==> config.mk <==
export PLATFORM = asap7
export DESIGN_NAME = pe_ctrl_fsm_gen
export DESIGN_NICKNAME = d
export VERILOG_FILES = /design/src/rtl/pe_ctrl_fsm_gen.sv
export SDC_FILE = /design/constraint.sdc
export NUM_CORES = 1
export LEC_CHECK = 0
export BUFFER_PORTS_ARGS = -buffer_cell BUFx4_ASAP7_75t_R
export CORE_MARGIN = 1
export CORE_UTILIZATION = 35
export CORNER = BC
export DETAILED_ROUTE_END_ITERATION = 16
export GPL_TIMING_DRIVEN = 0
export PLACE_DENSITY_LB_ADDON = 0.05
export SLEW_MARGIN = 0
export SYNTH_ARGS = -nofsm -noshare
export SYNTH_HDL_FRONTEND = slang
export SYNTH_SLANG_ARGS = --single-unit
==> constraint.sdc <==
# times in ps, capacitances in fF
create_clock -name clk -period 440 [get_ports clk]
set_clock_uncertainty 15 [all_clocks]
set_input_delay 66 -clock clk [delete_from_list [all_inputs] [get_ports clk]]
set_output_delay 66 -clock clk [all_outputs]
set_load 2 [all_outputs]
==> src/rtl/pe_ctrl_fsm_gen.sv <==
// Control sequencer for the convolution PE array: kernel preload, tile streaming, channel/tile/group loops.
// Latency: read enables are Moore decodes of the state register; p_valid_out/last_chan_out lag PIPE_DLY cycles.
// Backpressure: stall freezes every register (state, counters, config, delay line); strobes hold while stalled.
// Optional build macro PE_CTRL_PERF_EN adds saturating perf_active/perf_stall counters.
module pe_ctrl_fsm_gen #(
    parameter int K_MAX    = 7,
    parameter int T_MAX    = 32,
    parameter int CH_GRP   = 8,
    parameter int PIPE_DLY = 4,
    parameter int CNT_W    = 16
) (
    input  logic             clk,
    input  logic             rst,
    input  logic             stall,
    input  logic             start_conv,
    input  logic             start_again,
    input  logic [2:0]       cfg_k,
    input  logic [5:0]       cfg_t,
    input  logic [CNT_W-1:0] cfg_ci,
    input  logic [CNT_W-1:0] cfg_co,
    input  logic [CNT_W-1:0] cfg_tiles,
    output logic             ifm_read,
    output logic             wgt_read,
    output logic             p_valid_out,
    output logic             last_chan_out,
    output logic             tile_done,
    output logic             end_conv,
    output logic             busy,
    output logic [CNT_W-1:0] tile_idx,
    output logic [CNT_W-1:0] co_idx
`ifdef PE_CTRL_PERF_EN
    ,
    output logic [31:0]      perf_active,
    output logic [31:0]      perf_stall
`endif
);

    // Column counter must reach T_MAX+K_MAX-2 (last column of the longest pass).
    localparam int COL_W = $clog2(T_MAX + K_MAX);

    typedef enum logic [1:0] {
        IDLE = 2'd0,
        WAIT = 2'd1,
        PASS = 2'd2,
        FIN  = 2'd3
    } state_t;

    state_t           state_q, state_nx;
    logic [COL_W-1:0] col_q, col_nx;
    logic [CNT_W-1:0] ch_q, ch_nx;
    logic [CNT_W-1:0] tile_q, tile_nx;
    logic [CNT_W-1:0] co_q, co_nx;
    logic             tile_done_q, tile_done_nx;

    // Latched layer configuration
    logic [COL_W-1:0] k_q, t_q;
    logic [CNT_W-1:0] ci_tot_q, co_tot_q, tiles_q;

    logic [COL_W-1:0] k_cl, t_cl;
    logic [COL_W-1:0] col_last;
    logic [CNT_W-1:0] ch_last;
    logic             start_ok;
    logic             p_valid;
    logic             last_chan;

    // A start is only taken from IDLE and only on a cycle that is not frozen.
    assign start_ok = (state_q == IDLE) && start_conv && !stall;

    // Last column of a pass is ROW-1 = t+k-2; k and t are both at least 1 once latched.
    assign col_last = k_q + t_q - COL_W'(2);
    assign ch_last  = ci_tot_q - CNT_W'(1);

    // Clamp runtime geometry into 1..MAX before it is latched.
    always_comb begin
        k_cl = COL_W'(cfg_k);
        if (cfg_k == 3'd0) begin
            k_cl = COL_W'(1);
        end else if (int'(cfg_k) > K_MAX) begin
            k_cl = COL_W'(K_MAX);
        end
        t_cl = COL_W'(cfg_t);
        if (cfg_t == 6'd0) begin
            t_cl = COL_W'(1);
        end else if (int'(cfg_t) > T_MAX) begin
            t_cl = COL_W'(T_MAX);
        end
    end

    // Capture geometry and loop totals on an accepted start; held until the next one.
    always_ff @(posedge clk) begin
        if (rst) begin
            k_q      <= '0;
            t_q      <= '0;
            ci_tot_q <= '0;
            co_tot_q <= '0;
            tiles_q  <= '0;
        end else if (start_ok) begin
            k_q      <= k_cl;
            t_q      <= t_cl;
            // Channel total wraps at CNT_W bits by construction.
            ci_tot_q <= (cfg_ci + CNT_W'(1)) * CNT_W'(CH_GRP);
            co_tot_q <= cfg_co + CNT_W'(1);
            tiles_q  <= cfg_tiles;
        end
    end

    // Next-state and loop-counter update; innermost loop is columns, then channels, tiles, groups.
    always_comb begin
        state_nx     = state_q;
        col_nx       = col_q;
        ch_nx        = ch_q;
        tile_nx      = tile_q;
        co_nx        = co_q;
        tile_done_nx = 1'b0;
        case (state_q)
            IDLE: begin
                // start_again arriving with start_conv is ignored here on purpose.
                if (start_conv) begin
                    col_nx  = '0;
                    ch_nx   = '0;
                    tile_nx = '0;
                    co_nx   = '0;
                    state_nx = (cfg_tiles == '0) ? FIN : WAIT;
                end
            end
            WAIT: begin
                if (start_again) begin
                    col_nx   = '0;
                    state_nx = PASS;
                end
            end
            PASS: begin
                if (col_q == col_last) begin
                    col_nx = '0;
                    if (ch_q < ch_last) begin
                        // Next input-channel pass follows back to back.
                        ch_nx = ch_q + CNT_W'(1);
                    end else begin
                        ch_nx        = '0;
                        tile_done_nx = 1'b1;
                        if (tile_q < tiles_q - CNT_W'(1)) begin
                            tile_nx  = tile_q + CNT_W'(1);
                            state_nx = WAIT;
                        end else begin
                            tile_nx = '0;
                            if (co_q < co_tot_q - CNT_W'(1)) begin
                                co_nx    = co_q + CNT_W'(1);
                                state_nx = WAIT;
                            end else begin
                                state_nx = FIN;
                            end
                        end
                    end
                end else begin
                    col_nx = col_q + COL_W'(1);
                end
            end
            FIN: begin
                state_nx = IDLE;
            end
            default: begin
                state_nx = IDLE;
            end
        endcase
    end

    // State and counter registers; a stalled cycle holds everything.
    always_ff @(posedge clk) begin
        if (rst) begin
            state_q     <= IDLE;
            col_q       <= '0;
            ch_q        <= '0;
            tile_q      <= '0;
            co_q        <= '0;
            tile_done_q <= 1'b0;
        end else if (!stall) begin
            state_q     <= state_nx;
            col_q       <= col_nx;
            ch_q        <= ch_nx;
            tile_q      <= tile_nx;
            co_q        <= co_nx;
            tile_done_q <= tile_done_nx;
        end
    end

    // Moore decodes from registered state only; no input reaches an output combinationally.
    assign ifm_read  = (state_q == PASS);
    assign wgt_read  = (state_q == PASS) && (col_q < k_q);
    // Valid once the kernel window is full: exactly t cycles per pass.
    assign p_valid   = (state_q == PASS) && (col_q >= k_q - COL_W'(1));
    assign last_chan = p_valid && (ch_q == ch_last);
    assign tile_done = tile_done_q;
    assign end_conv  = (state_q == FIN);
    assign busy      = (state_q != IDLE);
    assign tile_idx  = tile_q;
    assign co_idx    = co_q;

    generate
        if (PIPE_DLY == 0) begin : g_no_dly
            assign p_valid_out   = p_valid;
            assign last_chan_out = last_chan;
        end else begin : g_dly
            logic [PIPE_DLY-1:0] pv_sr;
            logic [PIPE_DLY-1:0] lc_sr;

            // Match the PE pipeline depth; advances only on non-stalled cycles.
            always_ff @(posedge clk) begin
                if (rst) begin
                    pv_sr <= '0;
                    lc_sr <= '0;
                end else if (!stall) begin
                    pv_sr[0] <= p_valid;
                    lc_sr[0] <= last_chan;
                    for (int i = 1; i < PIPE_DLY; i++) begin
                        pv_sr[i] <= pv_sr[i-1];
                        lc_sr[i] <= lc_sr[i-1];
                    end
                end
            end

            assign p_valid_out   = pv_sr[PIPE_DLY-1];
            assign last_chan_out = lc_sr[PIPE_DLY-1];
        end
    endgenerate

`ifdef PE_CTRL_PERF_EN
    // Saturating activity/stall counters, restarted by each accepted layer start.
    always_ff @(posedge clk) begin
        if (rst || start_ok) begin
            perf_active <= '0;
            perf_stall  <= '0;
        end else begin
            if (busy && !stall && (perf_active != '1)) begin
                perf_active <= perf_active + 32'd1;
            end
            if (busy && stall && (perf_stall != '1)) begin
                perf_stall <= perf_stall + 32'd1;
            end
        end
    end
`endif

endmodule

==> asap7_excerpts/config.mk <==
# Some lines of asap7/config.mk
# A value set with ?= is a default, which the design's own settings replace.
export DONT_USE_CELLS          = *x1p*_ASAP7* *xp*_ASAP7*
export DONT_USE_CELLS          += SDF* ICG*
export PLACE_DENSITY ?= 0.60
export MIN_ROUTING_LAYER       ?= M2
export MIN_CLK_ROUTING_LAYER   ?= M4
export MAX_ROUTING_LAYER       ?= M7
==> asap7_excerpts/tech.lef <==
# Some lines of asap7/lef/asap7_tech_1x_201209.lef
LAYER M2
  TYPE ROUTING ;
  DIRECTION HORIZONTAL ;
  WIDTH 0.018 ;
  PITCH 0.045 0.036 ;
END M2
LAYER M3
  TYPE ROUTING ;
  DIRECTION VERTICAL ;
  PITCH 0.036 ;
  WIDTH 0.018 ;
END M3
LAYER M4
  TYPE ROUTING ;
  DIRECTION HORIZONTAL ;
  PITCH 0.048 ;
  WIDTH 0.024 ;
END M4
LAYER M5
  TYPE ROUTING ;
  DIRECTION VERTICAL ;
  PITCH 0.048 ;
  WIDTH 0.024 ;
END M5
LAYER M6
  TYPE ROUTING ;
  DIRECTION HORIZONTAL ;
  PITCH 0.064 ;
  WIDTH 0.032 ;
END M6
LAYER M7
  TYPE ROUTING ;
  DIRECTION VERTICAL ;
  PITCH 0.064 ;
  WIDTH 0.032 ;
  TYPE ROUTING ;
  DIRECTION VERTICAL ;
END M7
# Some lines of asap7/lef/asap7sc7p5t_28_R_1x_220121a.lef
SITE asap7sc7p5t
  CLASS CORE ;
  SIZE 0.054 BY 0.270 ;
END asap7sc7p5t
==> asap7_excerpts/setRC.tcl <==
# Some lines of asap7/setRC.tcl
# Resistance in kohm and capacitance in fF, per um of wire. Final timing uses extracted values instead.
set_layer_rc -layer M2 -resistance 4.62311E-02 -capacitance 1.84542E-01
set_layer_rc -layer M3 -resistance 3.63251E-02 -capacitance 1.53955E-01
set_layer_rc -layer M4 -resistance 2.03083E-02 -capacitance 1.89434E-01
set_layer_rc -layer M5 -resistance 1.93005E-02 -capacitance 1.71593E-01
set_layer_rc -layer M6 -resistance 1.18619E-02 -capacitance 1.76146E-01
set_layer_rc -layer M7 -resistance 1.25311E-02 -capacitance 1.47030E-01
set_wire_rc -signal -resistance 3.23151E-02 -capacitance 1.73323E-01
set_wire_rc -clock -resistance 5.13971E-02 -capacitance 1.44549E-01
==> asap7_excerpts/cells.lib <==
/* Excerpt of the cell library that the flow read, with its values unchanged. It holds, for a
   selection of cell families, the type with the most instances after synthesis of the first run.
   Some cells of the worst setup path after synthesis of the first run are included. Some of that
   path's arcs have their delay table, in full. Where several tables fit an arc's edges, the slowest
   sets its delay; tables that set no delay on this path are left out. Further tables are examples,
   with their first few index points only. Units and nominal conditions, the same in each file, are
   given once. Other cells, attributes and tables are omitted. */
/* asap7/lib/NLDM/asap7sc7p5t_INVBUF_RVT_FF_nldm_220122.lib.gz */
library (asap7sc7p5t_INVBUF_RVT_FF_nldm_211120) {
  delay_model : table_lookup;
  capacitive_load_unit (1,ff);
  leakage_power_unit : "1pW";
  time_unit : "1ps";
  voltage_unit : "1V";
  input_threshold_pct_fall : 50;
  input_threshold_pct_rise : 50;
  nom_temperature : 0;
  nom_voltage : 0.77;
  output_threshold_pct_fall : 50;
  output_threshold_pct_rise : 50;
  slew_lower_threshold_pct_fall : 10;
  slew_lower_threshold_pct_rise : 10;
  slew_upper_threshold_pct_fall : 90;
  slew_upper_threshold_pct_rise : 90;
  operating_conditions (PVT_0P77V_0C) {
    process : 1;
    temperature : 0;
    voltage : 0.77;
  }
  cell (INVx1_ASAP7_75t_R) {
    area : 0.04374;
    leakage_power () {
      value : 32.6162;
    }
    pin (Y) {
      direction : output;
      function : "!A";
      max_capacitance : 46.08;
    }
    pin (A) {
      direction : input;
      capacitance : 0.683716;
    }
  }
}
/* asap7/lib/NLDM/asap7sc7p5t_SIMPLE_RVT_FF_nldm_211120.lib.gz */
library (asap7sc7p5t_SIMPLE_RVT_FF_nldm_250407) {
  lu_table_template (delay_template_7x7) {
    variable_1 : input_net_transition;
    variable_2 : total_output_net_capacitance;
  }
  cell (FAx1_ASAP7_75t_R) {
    area : 0.20412;
    pin (CON) {
      direction : output;
      function : "(!A * !B) + (!A * !CI) + (!B * !CI)";
      max_capacitance : 46.08;
      timing () {
        related_pin : "CI";
        timing_sense : negative_unate;
        timing_type : combinational;
        when : "(!A * B)";
        cell_rise (delay_template_7x7) {
          index_1 ("5, 10, 20, 40, 80, 160, 320");
          index_2 ("0.72, 1.44, 2.88, 5.76, 11.52, 23.04, 46.08");
          values ( \
            "13.4748, 17.357, 24.9282, 39.8634, 69.5852, 128.93, 247.564", \
            "14.9002, 18.8075, 26.4331, 41.4159, 71.1427, 130.533, 249.192", \
            "17.9819, 21.8717, 29.5052, 44.5427, 74.3594, 133.754, 252.422", \
            "23.0376, 27.7676, 35.8551, 50.8996, 80.7694, 140.195, 258.893", \
            "29.8491, 36.0523, 46.5197, 63.7903, 93.7402, 153.196, 271.911", \
            "39.5308, 47.439, 60.9668, 83.2717, 119.301, 179.353, 298.026", \
            "53.6574, 63.7387, 81.1901, 110.409, 157.159, 230.078, 350.627" \
          );
        }
      }
    }
    pin (SN) {
      direction : output;
      function : "(A * B * !CI) + (A * !B * CI) + (!A * B * CI) + (!A * !B * !CI)";
      max_capacitance : 46.08;
    }
    pin (A) {
      direction : input;
      capacitance : 2.04328;
    }
    pin (B) {
      direction : input;
      capacitance : 2.24198;
    }
    pin (CI) {
      direction : input;
      capacitance : 1.65129;
    }
  }
  cell (NAND2x1_ASAP7_75t_R) {
    area : 0.08748;
    cell_leakage_power : 73.0228;
    leakage_power () {
      value : 73.0228;
    }
    pin (Y) {
      direction : output;
      function : "(!A) + (!B)";
      max_capacitance : 46.08;
    }
    pin (A) {
      direction : input;
      capacitance : 1.07898;
    }
    pin (B) {
      direction : input;
      capacitance : 1.08055;
    }
  }
  cell (OR5x1_ASAP7_75t_R) {
    area : 0.11664;
    pin (Y) {
      direction : output;
      function : "(A) + (B) + (C) + (D) + (E)";
      max_capacitance : 46.08;
      timing () {
        related_pin : "E";
        timing_sense : positive_unate;
        timing_type : combinational;
        cell_fall (delay_template_7x7) {
          index_1 ("5, 10, 20, 40, 80, 160, 320");
          index_2 ("0.72, 1.44, 2.88, 5.76, 11.52, 23.04, 46.08");
          values ( \
            "31.5083, 34.6834, 39.835, 48.3359, 63.0679, 90.3514, 143.77", \
            "32.3439, 35.5111, 40.6736, 49.1681, 63.9006, 91.1815, 144.6", \
            "33.7983, 36.968, 42.1233, 50.6051, 65.3382, 92.6386, 146.06", \
            "36.176, 39.3605, 44.5211, 53.0345, 67.7755, 95.0875, 148.482", \
            "39.1863, 42.4702, 47.7857, 56.4203, 71.3412, 98.781, 152.188", \
            "43.464, 46.8916, 52.3713, 61.2829, 76.4368, 104.05, 157.606", \
            "50.9656, 54.6716, 60.5459, 69.905, 85.5438, 113.487, 167.243" \
          );
        }
      }
    }
    pin (A) {
      direction : input;
      capacitance : 0.56734;
    }
    pin (B) {
      direction : input;
      capacitance : 0.522478;
    }
    pin (C) {
      direction : input;
      capacitance : 0.520474;
    }
    pin (D) {
      direction : input;
      capacitance : 0.52088;
    }
    pin (E) {
      direction : input;
      capacitance : 0.561649;
    }
  }
}
/* asap7/lib/NLDM/asap7sc7p5t_SEQ_RVT_FF_nldm_220123.lib */
library (asap7sc7p5t_SEQ_RVT_FF_nldm_220123) {
  power_lut_template (passive_power_template_7x1) {
    variable_1 : input_transition_time;
  }
  cell (DFFHQNx1_ASAP7_75t_R) {
    area : 0.2916;
    leakage_power () {
      value : 150.698;
    }
    pin (QN) {
      direction : output;
      function : "IQN";
      max_capacitance : 46.08;
    }
    pin (CLK) {
      direction : input;
      capacitance : 0.52201;
      internal_power () {
        when : "(!D * !QN)";
        fall_power (passive_power_template_7x1) {
          index_1 ("5, 10, 20");
          values ( \
            "0.729938, 0.724046, 0.718802" \
          );
        }
      }
    }
    pin (D) {
      direction : input;
      capacitance : 0.62135;
    }
    ff (IQN,IQNN) {
      clocked_on : "CLK";
      next_state : "!D";
    }
  }
}
### Cells and area after synthesis of the first run, for the excerpt's cell types

Instances and area
* DFFHQNx1: count 119, area 34.700 sq um
* INVx1: count 95, area 4.155 sq um
* NAND2x1: count 93, area 8.136 sq um
* OR5x1: count 5, area 0.583 sq um
* FAx1: count 2, area 0.408 sq um
* other types (42): count 725, area 80.394 sq um
* all cells: count 1039, area 128.377 sq um

### Cell delays on the worst setup path before layout of the first run

No wires, ideal clock.

* path kind: flip-flop to flip-flop
* clock arrival at the launching flip-flop: 0.0 ps

Arc by arc
* DFFHQNx1: timing arc CLK->QN, edge in and out rise->rise, input slew 0.0 ps, output load 2.95 fF, cell delay 41.2 ps, output arrival 41.2 ps
* XOR2x2: timing arc B->Y, edge in and out rise->fall, input slew 26.3 ps, output load 2.54 fF, cell delay 25.5 ps, output arrival 66.7 ps
* OR3x1: timing arc C->Y, edge in and out fall->fall, input slew 11.5 ps, output load 1.65 fF, cell delay 24.1 ps, output arrival 90.8 ps
* FAx1: timing arc CI->CON, edge in and out fall->rise, input slew 13.7 ps, output load 2.99 fF, cell delay 28.1 ps, output arrival 118.9 ps
* FAx1: timing arc CI->SN, edge in and out rise->fall, input slew 49.0 ps, output load 0.92 fF, cell delay 40.3 ps, output arrival 159.2 ps
* XNOR2x2: timing arc B->Y, edge in and out fall->rise, input slew 29.1 ps, output load 1.08 fF, cell delay 25.5 ps, output arrival 184.7 ps
* NAND2x1: timing arc B->Y, edge in and out rise->fall, input slew 8.5 ps, output load 0.56 fF, cell delay 5.5 ps, output arrival 190.2 ps
* OR5x1: timing arc E->Y, edge in and out fall->fall, input slew 6.4 ps, output load 2.51 fF, cell delay 38.8 ps, output arrival 228.9 ps
* OA31x2: timing arc A3->Y, edge in and out fall->fall, input slew 20.8 ps, output load 5.25 fF, cell delay 26.7 ps, output arrival 255.6 ps
* OR4x1: timing arc C->Y, edge in and out fall->fall, input slew 19.3 ps, output load 2.79 fF, cell delay 34.8 ps, output arrival 290.4 ps
* OR5x1: timing arc D->Y, edge in and out fall->fall, input slew 20.4 ps, output load 0.69 fF, cell delay 33.5 ps, output arrival 324.0 ps
* BUFx3: timing arc A->Y, edge in and out fall->fall, input slew 11.4 ps, output load 5.22 fF, cell delay 18.0 ps, output arrival 342.0 ps
* OR4x1: timing arc C->Y, edge in and out fall->fall, input slew 11.9 ps, output load 1.71 fF, cell delay 30.0 ps, output arrival 372.0 ps
* XOR2x2: timing arc B->Y, edge in and out fall->rise, input slew 15.3 ps, output load 1.09 fF, cell delay 26.3 ps, output arrival 398.3 ps
* AND2x4: timing arc B->Y, edge in and out rise->rise, input slew 8.2 ps, output load 0.62 fF, cell delay 13.0 ps, output arrival 411.4 ps

* arrival: 411.4 ps
* required time: 410.1 ps
* setup slack: -1.3 ps

==> results of run 1 <==
==> power by group <==
part | leakage [nW] | internal (W) | switching [W]
Sequential | 19.5 | 0.000432 | 0.0000195
Clock | 6.32 | 0.000394 | 0.000206
Combinational | 80.0 | 0.000192 | 0.000171
Total | 106 | 0.00102 | 0.000397
==> cell type report <==
cell class,instances,area [sq um],share of cell area
inverters,97,4.27,0.0285
multi-input cells,755,84.0,0.561
well taps,140,4.08,0.0273
repair buffers,105,10.6,0.0711
clock buffers,25,5.90,0.0394
flip-flops and latches,119,34.7,0.232
plain buffers,68,5.41,0.0361
clock inverters,7,0.714,0.00477
==> cells in the final DEF (no fill, tap or decap), types with 37 or more instances in the layout <==
cell type / count
XNOR2x2: 53
INVx1: 95
AO21x1: 44
AND2x2: 41
OA211x2: 74
AND3x1: 52
OA21x2: 37
OR3x1: 38
BUFx4: 97
NOR2x1: 50
AND4x1: 43
DFFHQNx1: 119
NAND2x1: 93
BUFx2: 55
==> critical path, cell delays in order (launching register included) <==
cell and delay (ps):
DFFHQNx1 44, XOR2x2 25, OR3x1 25, FAx1 29
FAx1 39, XNOR2x2 26, NAND2x1 6, OR5x1 32
OA31x2 23, OR4x1 33, OR5x1 34, BUFx3 16
OR4x1 30, XOR2x2 27, AND2x4 13
==> through the flow <==
step | setup TNS, ps | instances | setup slack (ps) | instance area, sq um
finish | 0 | 1316 | 12.3 | 150
global route | 0 | 1316 | 1.73 | 150
detailed placement | -37.8 | 1275 | -21.7 | 142
global placement | -49.7 | 1275 | -24.2 | 142
floorplan | 0 | 1039 | 2.48 | 128
CTS | 0 | 1314 | 4.28 | 150
==> timing repair <==
action | 4_1_cts | 5_1_grt
setup buffers | 7 | 2
setup endpoints to repair | 4 | 4
cloned | 0 | 0
pin swaps | 5 | 4
==> per-layer routing <==
layer  global-route usage  wire [um]  vias to the layer above
M1                      -          -                     3944
M5                 0.0219         81                        0
M2                  0.207       1430                     5533
M7                      0          0                        -
M3                  0.173       1580                      411
M4                 0.0252        193                       81
M6                      0          0                        0
==> state kept, by name, summed over array words and instances (netlist names) <==
| signal | cells |
|---|---|
| ch_q | 16 |
| co_idx | 16 |
| co_tot_q | 16 |
| tile_idx | 16 |
| tiles_q | 16 |
| ci_tot_q | 13 |
| col_q | 6 |
| t_q | 6 |
| g_dly.lc_sr | 4 |
| g_dly.pv_sr | 4 |
| k_q | 3 |
| state_q | 2 |
| tile_done | 1 |
==> worst paths after layout <==
check,from,to,slack (ps)
setup / recovery,k_q[1]$_SDFFE_PP0P_,ch_q[15]$_SDFFE_PP0P_,12
setup reg to reg,k_q[1]$_SDFFE_PP0P_,ch_q[15]$_SDFFE_PP0P_,12
hold / removal,cfg_t[5],t_q[5]$_SDFFE_PP0P_,14
hold reg to reg,g_dly.pv_sr[0]$_SDFFE_PP0N_,g_dly.pv_sr[0]$_SDFFE_PP0N_,33
==> cells by family after synthesis <==
logic type | after synthesis | synth area share
AOI/OAI and AO/OA | 248 | 0.229
xor gates and xnor gates | 88 | 0.110
adders and majority gates | 13 | 0.0144
buffers and inverters | 165 | 0.0754
DFF | 119 | 0.270
and+or+nand+nor | 406 | 0.301
==> results.yml, run 1 <==
outcome:
  status: "complete, no violations"
timing:
  tightest_slew_ps: 68.3
  max_freq_ghz: 2.34
  slew_viol_final: 0
  hold_ws_ps: 13.6
  slew-limit-headroom: 0.787
  period_minus_slack_ps: 428
  finalCritPeriodShare: 0.972
  final-hold-violation-count: 0
  setup_viol: 0
  rsz0062_at_grt: "false"
pwr:
  vdd_drop_max_v: 0.00329
  leakage_nw: 106
  p_total_w: 0.00141
  cellPowerDensity_mw_per_mm2: 9450
clock_network:
  holdBufCountCts: 0
  cts_buffers: 17
  cts_resized: 0
  cts_root_buffer: "BUFx4"
  clock_path_buffers: 2
  cts.clk_slew.worst_paths_ps: 12
  cts_sinks: 119
  cts_tree: "done"
  cts-htree-levels: 4
  clock_latency_ps: 64
synthesis:
  synth_cells: 1039
  synth_area_leaders: "DFFHQNx1, OA211x2, XNOR2x2"
  post-synth-top-area-cell: "DFFHQNx1"
  synth-warning-count: 1
  synth.avg_cell_area_sq_um: 0.124
  ys.flop_type: "DFFHQNx1"
  synth_seq_cells: 119
  async_flop_share: 0
  synth_seq_area_share: 0.270
  syn_area_sq_um: 128
  ys_top_cells_by_count: "DFFHQNx1, INVx1, NAND2x1"
  synth.most_common_cell: "DFFHQNx1"
  synth_nets: 1103
  yosysUniqueCellTypes: 47
  synth_top_area_share: 0.270
route:
  drt-total-wl_um: 3290
  dr.pass1.iters: 4
  via_per_inst: 7.58
  drt-initial-drc-count: 166
  drc: 0
  vias: 9969
  ant_nets: 0
  wl_per_cell_um: 2.50
global_route:
  overflow: 0
  grt_pass1_vias: 9001
  grt_pass1_wl_um: 4940
  grt_usage: 0.0879
  grt_start_max_net_pins: 17
floorplan:
  initial_core_util: 0.355
  num_rows: 70
  io_pins: 101
  die_w_um: 21.2
  die_area_sq_um: 447
  die_h_um: 21.2
  coreArea_sq_um: 361
worst_setup_path:
  crit_path_end_kind: "register"
  start_kind: "register"
  worst_ep_required_time_ps: 480
  reg2reg_depth: 14
  worstPathArrival_ps: 468
  crit_fanout: 4
  crit_type: "register to register"
min_path:
  hold_class: "primary input to register"
  worstHoldPathCells: 2
finish:
  drive_gt1_frac: 0.431
  area_growth_pct: 16.6
  antenna_cells: 0
  fillers: 1921
  final_nets: 1227
  fin_util: 0.414
job:
  drv_cap: 0
placed_design:
  gp_congestion: 0.551
  io_buffer_count: 96
  dpl.hpwl_um: 2580
Power figures use the tool's default switching activity.
==> run 2: changes to the inputs <==
- PLACE_DENSITY_LB_ADDON: 0.05 -> 0.2
==> run 2 against run 1 <==
Against the previous run: clock power down 7.3%; combinational power about the same; hold slack better by 0.91 ps; setup slack worse by 1.8 ps; global-route usage down 0.38 points; cell area down 0.39%; flip-flop and latch count unchanged; die area unchanged; largest power group unchanged.
==> results.yml, run 2 (synthesis gave the netlist of run 1 again) <==
floorplan:
  die_area_sq_um: 447
  initial_core_util: 0.355
  num_rows: 70
  die_h_um: 21.2
  die_w_um: 21.2
  io_pins: 101
  coreArea_sq_um: 361
route:
  wl_per_cell_um: 2.39
  via_per_inst: 7.59
  drt-initial-drc-count: 227
  ant_nets: 0
  drc: 0
  drt-total-wl_um: 3150
  dr.pass1.iters: 4
  vias: 9982
clock_network:
  cts_sinks: 119
  cts_root_buffer: "BUFx4"
  clock_latency_ps: 64
  cts.clk_slew.worst_paths_ps: 12
  cts_tree: "done"
  cts_buffers: 17
  cts-htree-levels: 4
  cts_resized: 0
  clock_path_buffers: 2
placed_design:
  io_buffer_count: 96
  gp_congestion: 0.561
  pre_cts_slack_ps: -21.0
  dpl.hpwl_um: 2460
timing:
  period_minus_slack_ps: 429
  hold_ws_ps: 14.6
  setup_viol: 0
  setup_ws_ps: 10.5
  tightest_slew_ps: 69.7
  slew-limit-headroom: 0.782
  final-hold-violation-count: 0
  max_freq_ghz: 2.33
  fin_setup_tns_ps: 0
  slew_viol_final: 0
  finalCritPeriodShare: 0.976
worst_setup_path:
  r2r-end: "ch_q[15]$_SDFFE_PP0P_"
  cp_slowest_cell: "FAx1"
  start_kind: "register"
  critPathTopFamily: "simple AND/OR/NAND/NOR gates"
  r2r_slack_ps: 11
  worstPathBufferInverterCount: 1
  worstPathCellList: "XOR2x2 -> OR3x1 -> FAx1 -> FAx1 -> XNOR2x2 -> NAND2x1 -> OR5x1 -> OA31x2 -> OR4x1 -> OR5x1 -> BUFx3 -> OR4x1 -> XOR2x2 -> AND2x4"
  reg2reg_depth: 14
  crit_path_end_kind: "register"
  crit_type: "register to register"
  worstPathArrival_ps: 468
  timing.rr.start: "t_q[1]$_SDFFE_PP0P_"
  crit_fanout: 4
  max_stage_delay_ps: 41
  worst_ep_required_time_ps: 478
min_path:
  worstHoldPathCells: 3
  hold_end: "co_tot_q[15]$_SDFFE_PP0P_"
  hp-start: "cfg_co[15]"
  hold_class: "primary input to register"
pwr:
  leakage_nw: 105
  vdd_drop_max_v: 0.00386
  cellPowerDensity_mw_per_mm2: 9180
  p_total_w: 0.00137
global_route:
  grt_start_max_net_pins: 17
  overflow: 0
  grt_usage: 0.0841
  grt_pass1_vias: 8850
  grt_pass1_wl_um: 4770
finish:
  fillers: 1823
  area_growth_pct: 16.2
  multi_input_area_sq_um: 84.0
  final_common_cell: "DFFHQNx1"
  final_nets: 1227
  final_cell_mix: "DFFHQNx1, BUFx4, INVx1, NAND2x1, OA211x2"
  regArea_sq_um: 34.7
  antenna_cells: 0
  drive_gt1_frac: 0.431
  fin_util: 0.413
outcome:
  status: "complete, no violations"
job:
  drv_cap: 0
## run 2: final cells by class
class,count,share of cell area
multi-input cells,755,0.563
flip-flops and latches,119,0.233
clock inverters,7,0.00362
repair buffers,105,0.0714
well taps,140,0.0274
clock buffers,25,0.0369
plain buffers,68,0.0363
inverters,97,0.0286
## run 2: routing by layer
layer,vias up,GRT usage,wire length [um]
M4,76,0.0204,207
M6,0,0,0
M1,3945,-,-
M2,5517,0.205,1380
M5,0,0.0183,68
M3,444,0.165,1490
M7,-,0,0
## run 2: repair_timing
item / 4_1_cts / 5_1_grt
pin swaps: 2 / 6
hold buffers: 0 / 0
setup buffers: 4 / 5
endpoints found under the setup margin: 3 / 1
## run 2: how the worst max path moves through the flow
stage                        start               endpoint  slack [ps]  depth (start not counted)
4_1_cts        t_q[1]$_SDFFE_PP0P_  ch_q[15]$_SDFFE_PP0P_           1                         14
3_3_place_gp   k_q[1]$_SDFFE_PP0P_  ch_q[15]$_SDFFE_PP0P_         -21                         14
5_1_grt        t_q[1]$_SDFFE_PP0P_  ch_q[15]$_SDFFE_PP0P_          -1                         14
3_5_place_dp   k_q[1]$_SDFFE_PP0P_  ch_q[15]$_SDFFE_PP0P_         -21                         14
2_1_floorplan  k_q[1]$_SDFFE_PP0P_  ch_q[15]$_SDFFE_PP0P_           2                         14
6_report       t_q[1]$_SDFFE_PP0P_  ch_q[15]$_SDFFE_PP0P_          11                         14
## run 2: worst register-to-register path: stages, from the launching register on
cell      delay [ps]
DFFHQNx1          41
XOR2x2            23
OR3x1             25
FAx1              29
FAx1              41
XNOR2x2           26
NAND2x1            6
OR5x1             36
OA31x2            23
OR4x1             33
OR5x1             35
BUFx3             16
OR4x1             31
XOR2x2            27
AND2x4            13
## run 2: metrics by stage
step	cells	cell area (sq um)
5_1_grt	1316	149
3_3_place_gp	1275	142
2_1_floorplan	1039	128
6_report	1316	149
3_5_place_dp	1275	142
4_1_cts	1311	149
## run 2: power breakdown
group / switching [W] / internal [W]
combinational: 0.000171 / 0.000192
sequential: 0.0000192 / 0.000432
clock: 0.000196 / 0.000360
total: 0.000386 / 0.000984
==> run 3: changes to the inputs <==
- BUFFER_PORTS_ARGS: -buffer_cell BUFx4_ASAP7_75t_R -> -buffer_cell BUFx2_ASAP7_75t_R
- CTS_BUF_LIST: not set -> BUFx8_ASAP7_75t_R
==> run 3 against run 2 <==
Against the previous run: sequential power is essentially flat; first-iteration DRC count grew 22%; flip-flop and latch count is the same; die area is the same; combinational power shrank 2%; critical path depth is the same; setup slack gained 2.8 ps; largest power group is now registers; highest routed layer unchanged.
==> results.yml, run 3 (synthesis gave the netlist of run 1 again) <==
min_path:
  hold_class: "primary input to register"
  hp-start: "cfg_co[15]"
  worstHoldPathCells: 3
finish:
  final_cell_mix: "BUFx2, DFFHQNx1, INVx1, NAND2x1, OA211x2"
  final_nets: 1226
  area_growth_pct: 12.4
  drive_gt1_frac: 0.428
  final_common_cell: "BUFx2"
  antenna_cells: 0
placed_design:
  io_buffer_count: 96
  dpl.hpwl_um: 2460
  pre_cts_slack_ps: -23.9
  gp_congestion: 0.558
floorplan:
  coreArea_sq_um: 361
  die_h_um: 21.2
  num_rows: 70
  initial_core_util: 0.355
  die_w_um: 21.2
  die_area_sq_um: 447
  io_pins: 101
clock_network:
  cts_buffers: 17
  cts_root_buffer: "BUFx8"
  cts.clk_slew.worst_paths_ps: 12
  cts_sinks: 119
  cts_tree: "done"
  holdBufCountCts: 0
  cts-htree-levels: 4
  clock_latency_ps: 49
  clock_path_buffers: 2
  cts_resized: 0
timing:
  max_freq_ghz: 2.34
  setup_ws_ps: 13.3
  rsz0062_at_grt: "false"
  setup_viol: 0
  finalCritPeriodShare: 0.970
  slew_viol_final: 0
  period_minus_slack_ps: 427
  fin_setup_tns_ps: 0
  final-hold-violation-count: 0
  tightest_slew_ps: 68.7
  slew-limit-headroom: 0.785
pwr:
  cellPowerDensity_mw_per_mm2: 8190
  power.internal_w: 0.000819
  p_seq_frac: 0.382
  p_switching_w: 0.000362
  vdd_drop_max_v: 0.00243
  comb_power_share: 0.300
  leakage_nw: 99.4
  sw_frac_of_total: 0.306
  pwr-share-clk: 0.318
global_route:
  grt_pass1_vias: 8819
  grt_pass1_wl_um: 4750
  grt_start_max_net_pins: 17
  grt_usage: 0.0839
  overflow: 0
worst_setup_path:
  startpoint: "k_q[1]$_SDFFE_PP0P_"
  crit_path_end_kind: "register"
  start_kind: "register"
  reg2reg_depth: 14
  worstPathArrival_ps: 452
  crit_fanout: 4
  worst_ep_required_time_ps: 466
  crit_type: "register to register"
  timing.rr.start: "k_q[1]$_SDFFE_PP0P_"
route:
  drc: 0
  drt-total-wl_um: 3160
  wl_per_cell_um: 2.40
  via_per_inst: 7.58
  dr.pass1.iters: 4
  ant_nets: 0
  vias: 9961
  drt-initial-drc-count: 276
job:
  drv_cap: 0
outcome:
  status: "complete, no violations"
## run 3: cell count changes in the layout (fill, tap and decap cells not counted)
cell    delta
INVx5      -1
BUFx2     +96
INVx2      +6
BUFx4f     -3
BUFx8     +19
BUFx4     -97
INVx1      +2
INVx3      -3
BUFx24     -3
BUFx10    -16
INVx4      +1
BUFx3      -1
BUFx12     -2
## run 3: final timing paths
path	end	slack (ps)
worst min-delay path	co_tot_q[15]$_SDFFE_PP0P_	24
worst max register to register	ch_q[15]$_SDFFE_PP0P_	13
worst max-delay path	ch_q[15]$_SDFFE_PP0P_	13
worst min register to register	ch_q[2]$_SDFFE_PP0P_	34
## run 3: routing by layer
layer  vias up  track usage  routed length [um]
M1        3942            -                   -
M3         480        0.163                1480
M5           0       0.0205                  75
M4          74       0.0219                 216
M7           -            0                   0
M2        5465        0.203                1380
M6           0            0                   0
## run 3: timing repair
item / 4_1_cts / 5_1_grt
hold endpoints to repair: 0 / 0
pin swaps: 5 / 6
setup endpoints to repair: 4 / 6
setup buffers: 5 / 3
## run 3: power groups by stage
stage	Clock (W)	Sequential [W]	Combinational (W)
CTS	0.000380	0.000452	0.000354
floorplan	0	0.000461	0.000302
detailed placement	0	0.000464	0.000351
finish	0.000375	0.000451	0.000355
global placement	0	0.000464	0.000350
global route	0.000394	0.000452	0.000369
## run 3: final cells by class
cell class	count	area, sq um
Fill cell	1898	217
Sequential cell	119	34.7
Tap cell	140	4.08
Clock inverter	12	0.744
Buffer	68	5.41
Timing Repair Buffer	104	7.76
Multi-Input combinational cell	755	84.0
Inverter	97	4.27
Clock buffer	19	3.32
## run 3: stage by stage
step / cell area, sq um / hold WS [ps] / std cells / total power [W] / util
floorplan: 128 / 31.2 / 1039 / 0.000763 / -
global placement: 139 / 33.8 / 1275 / 0.000814 / 0.386
detailed placement: 139 / 33.8 / 1275 / 0.000815 / 0.386
CTS: 144 / 19.4 / 1311 / 0.00119 / 0.398
global route: 144 / 19.7 / 1314 / 0.00121 / 0.399
finish: 144 / 23.9 / 1314 / 0.00118 / 0.399
## run 3: worst max-delay path, stage by stage, from the launching register on
cell and delay [ps]:
DFFHQNx1 46, XOR2x2 24, OR3x1 25, FAx1 28, FAx1 42, XNOR2x2 26
NAND2x1 6, OR5x1 32, OA31x2 22, OR4x1 28, OR5x1 34, BUFx3 17
OR4x1 30, XOR2x2 27, AND2x4 13
